### src/rtl/axis_fifo_serializer.sv
// axis_fifo_serializer
// Pops DWIDTH-bit words from a sync FIFO read port (one cycle read latency)
// and emits each word as RATIO = DWIDTH/OWIDTH AXI-Stream beats. tlast marks
// the final beat of every word. At most one FIFO word is in flight.
//
// Build option: define SER_MSB_FIRST_EN to issue the most-significant slice
// first. The default build (macro undefined) issues the LSB slice first.
`timescale 1ns/1ps

module axis_fifo_serializer #(
  parameter int DWIDTH = 16,
  parameter int OWIDTH = 4
) (
  input  logic              clk,
  input  logic              rst,
  input  logic [DWIDTH-1:0] fifo_dout,
  input  logic              fifo_empty,
  output logic              fifo_rd_en,
  output logic [OWIDTH-1:0] m_axis_tdata,
  output logic              m_axis_tvalid,
  output logic              m_axis_tlast,
  input  logic              m_axis_tready
);

  localparam int RATIO = DWIDTH / OWIDTH;
  localparam int CW    = $clog2(RATIO);

  localparam logic [1:0] IDLE = 2'd0;
  localparam logic [1:0] WAIT = 2'd1;
  localparam logic [1:0] SEND = 2'd2;

  localparam logic [CW-1:0] LAST_CNT = CW'(RATIO - 1);

  logic [1:0]        state;
  logic [CW-1:0]     cnt;
  logic [DWIDTH-1:0] shreg;
  logic [CW-1:0]     sel;
  logic              last_beat;
  logic              handshake;

  assign last_beat = (cnt == LAST_CNT);
  assign handshake = m_axis_tvalid & m_axis_tready;

`ifdef SER_MSB_FIRST_EN
  assign sel = LAST_CNT - cnt;
`else
  assign sel = cnt;
`endif

  // Beat outputs decoded from registered state; rd_en also looks at empty/tready.
  // NOTE: every signal assigned in always_comb gets a default first, otherwise a
  // path that skips the assignment infers a latch.
  always_comb begin
    m_axis_tvalid = 1'b0;
    m_axis_tlast  = 1'b0;
    m_axis_tdata  = '0;
    fifo_rd_en    = 1'b0;
    if (!rst) begin
      case (state)
        IDLE: fifo_rd_en = !fifo_empty;
        SEND: begin
          m_axis_tvalid = 1'b1;
          m_axis_tlast  = last_beat;
          m_axis_tdata  = shreg[int'(sel)*OWIDTH +: OWIDTH];
          fifo_rd_en    = m_axis_tready & last_beat & !fifo_empty;
        end
        default: ;
      endcase
    end
  end

  // State, beat counter and word register; reset drops any partial word.
  // NOTE: sequential state uses non-blocking assignments so every flop samples
  // pre-edge values regardless of statement order.
  always_ff @(posedge clk) begin
    if (rst) begin
      state <= IDLE;
      cnt   <= '0;
      shreg <= '0;
    end else begin
      case (state)
        IDLE: if (fifo_rd_en) state <= WAIT;
        WAIT: begin
          shreg <= fifo_dout;
          cnt   <= '0;
          state <= SEND;
        end
        SEND: begin
          if (handshake) begin
            if (!last_beat) begin
              cnt <= cnt + 1'b1;
            end else begin
              cnt   <= '0;
              state <= fifo_rd_en ? WAIT : IDLE;
            end
          end
        end
        default: state <= IDLE;
      endcase
    end
  end

endmodule

### config.mk
export PLATFORM = ihp-sg13g2
export DESIGN_NAME = axis_fifo_serializer
export DESIGN_NICKNAME = d
export VERILOG_FILES = /design/src/rtl/axis_fifo_serializer.sv
export SDC_FILE = /design/constraint.sdc
export NUM_CORES = 1
export LEC_CHECK = 0
export BUFFER_PORTS_ARGS = -buffer_cell sg13g2_buf_2
export CORE_AREA = 18 18 81 84
export CTS_CLUSTER_DIAMETER = 150
export DETAILED_ROUTE_END_ITERATION = 10
export DIE_AREA = 0 0 99 102
export PLACE_DENSITY = 0.81
export SLEW_MARGIN = 15
export SYNTH_ARGS = -nofsm -noshare
export SYNTH_HDL_FRONTEND = slang
export SYNTH_SLANG_ARGS = --single-unit
### constraint.sdc
create_clock -name clk -period 1.4 [get_ports clk]
set_clock_uncertainty 0.1 [all_clocks]
set_input_delay 0.14 -clock clk [delete_from_list [all_inputs] [get_ports clk]]
set_output_delay 0.14 -clock clk [all_outputs]
set_load 0.02 [all_outputs]
==> results.toml, run 1 <==
[timing]
rsz0062_at_grt = "no"
hold_viol = 0
slew_headroom_pct = 90.8
fmax_ghz = 0.768
finalWorstSetupSlack_ns = 0.0982
fanout_violations = 0
final.setup.tns_ns = 0
drv_slew = 0
final.period_utilization_pct = 93.0
period_needed_ns = 1.30
setup_viol = 0
tightest_slew_ns = 0.230

[worst_setup_path]
crit_arrival_ns = 1.06
crit_slowest_cell = "dfrbpq_1"
path_cells = "buf_1 -> nand3_1 -> a21oi_1 -> buf_2"
rr_startpoint = "state[1]"
path_class = "flip-flop to output port"
r2r_cells = 5
start_kind = "flip-flop"
required_ns = 1.16
crit_start = "cnt[0]"
cp.depth = 4
cpLargestDelayFamily = "flip-flops"
crit_fanout = 6
cp_slowest_stage_delay_ns = 0.33
worst-path-buf-inv = 2
worst_setup_path_end_kind = "output port"

[placement]
dp_hpwl_microns = 2720
place_area_sq_um = 2350
gp_congestion = 0.474
place_inst = 158
port_buffers = 26
preCtsSetupSlack_ns = 0.322

[route]
metal2Wirelength_microns = 1830
drc = 0
antenna_left = 0
via_per_inst = 5.20
wl_metal4_microns = 153
wl_metal3_microns = 1490
routedWlPerCell_microns = 20.2
firstDrtPassIters = 4
wl_microns = 3480
vias = 895
drt_iter0_drc = 54

[synth]
syn_area_per_cell_sq_um = 18.2
syn_inst = 111
ys.warnings.count = 1
yosys.area.top_type = "dfrbpq_1"
synthFlopType = "dfrbpq_1"
seq_area_frac_synth_pct = 48.6
synth_seq_cells = 20
synth_area_sq_um = 2020
netlist.area_leader.share_pct = 48.6
synth_common_cells = "24 x nand2_1, 20 x dfrbpq_1, 10 x a21oi_1, 10 x a21oi_2, 10 x nand2_2"
synth.most_common_cell = "nand2_1"
synth_area_leaders = "dfrbpq_1 49%, nand2_1 8.6%, mux4_1 7.6%"
ys_types = 20

[cts]
clkTransAtPathRegs_ns = 0.06
cts_root_buffer = "buf_2"
cts.sinks = 20
clkLatencyLatePin_ns = 0.19
cts_buffers = 5
cts_tree = "done"
ctsHtreeMaxLevel = 2
clockBufferDepth = 2
cts_post_setup_buffers_inserted = 0

[floorplan]
fp-row-count = 17
coreArea_sq_um = 4010
initial_core_util_pct = 50.3
die_width_microns = 99
ioPinCount = 27
n_tap_cell = 0
die_area_sq_um = 10100
die_h_microns = 102

[run_status]
status = "completed"

[global_routing]
grt_pass1_vias = 989
grt_overflow = 0
antenna_found_initial = 0
grt_max_degree = 9
grt_pass1_wl_microns = 5800
grt_usage_pct = 5.31

[final_layout]
fillers = 220
design_area_sq_um = 2540
instances_no_fill = 172
nets = 194
area_growth_pct = 25.8
diodes = 0
drive_gt1_share_pct = 30.2

[power_and_ir_drop]
vdd_drop_max_mv = 3.78
p_leak_nw = 104
powerDensity_nw_per_um2 = 444

[run]
max_cap_violations = 0

[min_path]
worstHoldStart = "fifo_dout[11]"
whs_path_depth = 3
min-delay-path-class = "input pin to flip-flop"
cells by family (layout without fill, tap and decap cells):
group / Yosys count / after routing / share of synthesized area [%]
simple gates: 53 / 53 / 23.7
mux: 4 / 4 / 7.55
compound gates: 23 / 23 / 13.4
flops: 20 / 20 / 48.6
buf+inv: 10 / 52 / 6.38
other cells: 1 / 20 / 0.360
power breakdown:
| part | switching, mW | total, mW | internal [mW] |
|---|---|---|---|
| combinational | 0.0587 | 0.126 | 0.0676 |
| sequential | 0.0124 | 0.815 | 0.802 |
| clock | 0.114 | 0.185 | 0.0710 |
| total | 0.186 | 1.13 | 0.941 |
state kept, by name, summed over array words and instances (netlist names):
name,count
shreg,16
state,2
cnt,2
cells in the final DEF, fill, tap and decap left out:
| master | n |
|---|---|
| nor2b_1 | 4 |
| mux4_1 | 4 |
| nand2b_1 | 6 |
| tiehi | 20 |
| nor2b_2 | 1 |
| buf_2 | 31 |
| nand3b_1 | 3 |
| a21oi_2 | 10 |
| a21o_1 | 2 |
| o21ai_1 | 1 |
| inv_1 | 2 |
| and4_1 | 2 |
| nor2_1 | 1 |
| nand2_2 | 10 |
| buf_1 | 10 |
| a21oi_1 | 10 |
| nand3_1 | 2 |
| dfrbpq_1 | 20 |
| dlygate4sd3_1 | 9 |
| nand2_1 | 24 |
metal layers:
| metal | share of wire [%] | up-vias | track usage (%) |
|---|---|---|---|
| Metal3 | 43 | 19 | 8.14 |
| Metal2 | 53 | 383 | 13.4 |
| Metal4 | 4.4 | 0 | 0.188 |
| Metal1 | - | 493 | - |
| Metal5 | 0 | - | 0 |
area by class of cell:
type | count | area (sq um) | area share, %
clock buffer | 5 | 45.4 | 1.79
timing repair buffer | 45 | 455 | 17.9
inverter | 2 | 10.9 | 0.429
sequential | 20 | 980 | 38.6
tie | 20 | 145 | 5.72
multi-input combinational | 80 | 902 | 35.5
through the flow:
stage	hold WS [ns]	utilization, %	total power [mW]
global placement	0.188	58.5	0.932
global route	0.00112	63.3	1.17
CTS	0.000632	60.5	1.12
finish	0.0164	63.3	1.13
detailed placement	0.192	58.5	0.937
floorplan	0.139	-	0.907
timing repair:
| item | 4_1_cts | 5_1_grt |
|---|---|---|
| resized for setup | 0 | 0 |
| hold buffers | 2 | 7 |
| endpoints found under the hold margin | 3 | 7 |
worst paths after layout:
| check | endpoint | slack (ns) |
|---|---|---|
| worst max-delay path | fifo_rd_en | 0.1 |
| worst min register to register | shreg[14] | 0.21 |
| worst max register to register | shreg[2] | 0.31 |
| worst min-delay path | shreg[11] | 0.02 |
worst reg2reg max path: cells and delay by family, from the launching register on:
family,cells,stage delay [ns]
flip-flops,1,0.24
AND/OR/NAND/NOR,2,0.23
buffers and inverters,2,0.32
AO/OA/AOI/OAI,1,0.08
(Power assumes the default switching activity.)
==> inputs of run 2 (changes only) <==
--- a/config.mk
+++ b/config.mk
@@ -11,6 +11,7 @@
 export DETAILED_ROUTE_END_ITERATION = 10
 export DIE_AREA = 0 0 99 102
 export PLACE_DENSITY = 0.81
+export REMOVE_ABC_BUFFERS = 1
 export SLEW_MARGIN = 15
 export SYNTH_ARGS = -nofsm -noshare
 export SYNTH_HDL_FRONTEND = slang
==> run 2 against run 1 <==
Effect of this change:
- clock power is 4% higher
- global-route usage is 0.18 points lower
- largest cell class unchanged
- worst setup slack better by 0.038 ns
- maximum frequency is 3.0% higher
- total power is 0.54% higher
- sequential share of layout area stayed put
- sequential cell count stayed put
- highest routed layer unchanged
- first-iteration DRC count is 41% higher
- routed wire length is 3.3% higher
- via count is 1.2% higher
- sequential power hardly changed
- clock-buffer cell count stayed put
==> results.toml, run 2 (synthesized netlist as in run 1, its figures left out) <==
[global_routing]
use_metal2_pct = 13.0
grt_pass1_wl_microns = 5590
antenna_found_initial = 0
grt_overflow = 0
grt_max_degree = 9
metal3_usage_pct = 7.99
grt_usage_pct = 5.13
grt_pass1_vias = 972
metal4_usage_pct = 0
top_usage_layer = "Metal2"

[route]
drt_iter0_drc = 76
firstDrtPassIters = 4
wl_microns = 3590
routedWlPerCell_microns = 20.9
vias = 906
drc = 0
antenna_left = 0
via_per_inst = 5.27

[cts]
ctsHtreeMaxLevel = 2
cts-resized-gates = 0
cts_post_setup_buffers_inserted = 0
clkLatencyLatePin_ns = 0.19
cts_buffers = 5
cts_tree = "done"
clockBufferDepth = 2
ctsHoldBuffers = 0
cts.sinks = 20
clkTransAtPathRegs_ns = 0.06
cts_root_buffer = "buf_2"

[worst_setup_path]
path_class = "flip-flop to output port"
crit_arrival_ns = 1.02
cp_slowest_stage_delay_ns = 0.35
crit_slowest_cell = "dfrbpq_1"
crit_start = "cnt[0]"
path_cells = "mux4_1 -> nor2b_1 -> buf_2"
required_ns = 1.16
worst_setup_path_end_kind = "output port"
start_kind = "flip-flop"
rr_startpoint = "state[0]"
crit_fanout = 8

[final_layout]
final_cell_mix = "31 x buf_2, 24 x nand2_1, 20 x dfrbpq_1, 20 x tiehi"
nets = 194
largestRegisters = "shreg x16, cnt x2, state x2"
drive_gt1_share_pct = 30.2
fillers = 219
final_common_cell = "buf_2"
diodes = 0
top_register = "shreg"
area_growth_pct = 25.8
largest_register_ffs = 16

[power_and_ir_drop]
finalPower_mw = 1.13
p_leak_nw = 102
p_seq_share_pct = 72.0
clock_power_share_pct = 16.9
switching_power_mw = 0.192
switching_share_pct = 17.0
p_int_mw = 0.940
powerDensity_nw_per_um2 = 446
vdd_drop_max_mv = 3.46
combPwrFrac_pct = 11.1

[placement]
gp_congestion = 0.480
port_buffers = 26
dp_hpwl_microns = 2780

[timing]
tightest_slew_ns = 0.265
fanout_violations = 0
final.setup.tns_ns = 0
rsz0062_at_grt = "no"
final.period_utilization_pct = 90.3
drv_slew = 0
hold_viol = 0
fmax_ghz = 0.791
period_needed_ns = 1.26
setup_viol = 0
slew_headroom_pct = 89.4

[floorplan]
die_area_sq_um = 10100
coreArea_sq_um = 4010
initial_core_util_pct = 50.3
ioPinCount = 27
n_tap_cell = 0
die_width_microns = 99
fp-row-count = 17
die_h_microns = 102

[min_path]
worstHoldStart = "fifo_dout[2]"
min-delay-path-class = "input pin to flip-flop"

[run]
max_cap_violations = 0

[run_status]
status = "completed"
[run 2: cell counts in the layout (fill, tap and decap cells not counted)]
No cell type changed its count.
[run 2: worst paths after layout]
path	depth (start not counted)	to	slack (ns)
max	3	m_axis_tdata[2]	0.14
min	3	shreg[2]	0.008
max reg2reg	4	shreg[15]	0.34
min reg2reg	2	shreg[0]	0.21
[run 2: layout make-up]
cell class	count	area, sq um	area share (%)
Timing Repair Buffer	45	455	17.9
Sequential cell	20	980	38.6
Inverter	2	10.9	0.429
Multi-Input combinational cell	80	902	35.5
Tie cell	20	145	5.72
Clock buffer	5	45.4	1.79
[run 2: metrics by stage]
stage	area (sq um)	hold WS, ns	std cells	setup WS (ns)	utilization, %
floorplan	2040	0.0899	122	0.445	-
global placement	2350	0.192	158	0.389	58.5
detailed placement	2350	0.193	158	0.358	58.5
CTS	2390	0.00340	163	0.134	59.6
global route	2540	0.00233	172	0.0412	63.3
finish	2540	0.00801	172	0.136	63.3
[run 2: layer usage]
metal / wire (microns) / vias up
Metal5: 0 / -
Metal2: 1920 / 390
Metal3: 1540 / 21
Metal1: - / 495
Metal4: 120 / 0
[run 2: critical path, delay by kind of cell, from the launching register on]
kind / cells / cell delay, ns
multiplexers: 1 / 0.29
AND/OR/NAND/NOR: 1 / 0.08
flip-flops: 1 / 0.35
buffers and inverters: 1 / 0.10
[run 2: power by group through the flow]
stage,sequential [mW],combinational [mW],clock (mW)
after detailed placement,0.828,0.108,0
after floorplan,0.826,0.0634,0
after global routing,0.815,0.139,0.218
final,0.815,0.126,0.192
after global placement,0.828,0.106,0
after CTS,0.815,0.109,0.195
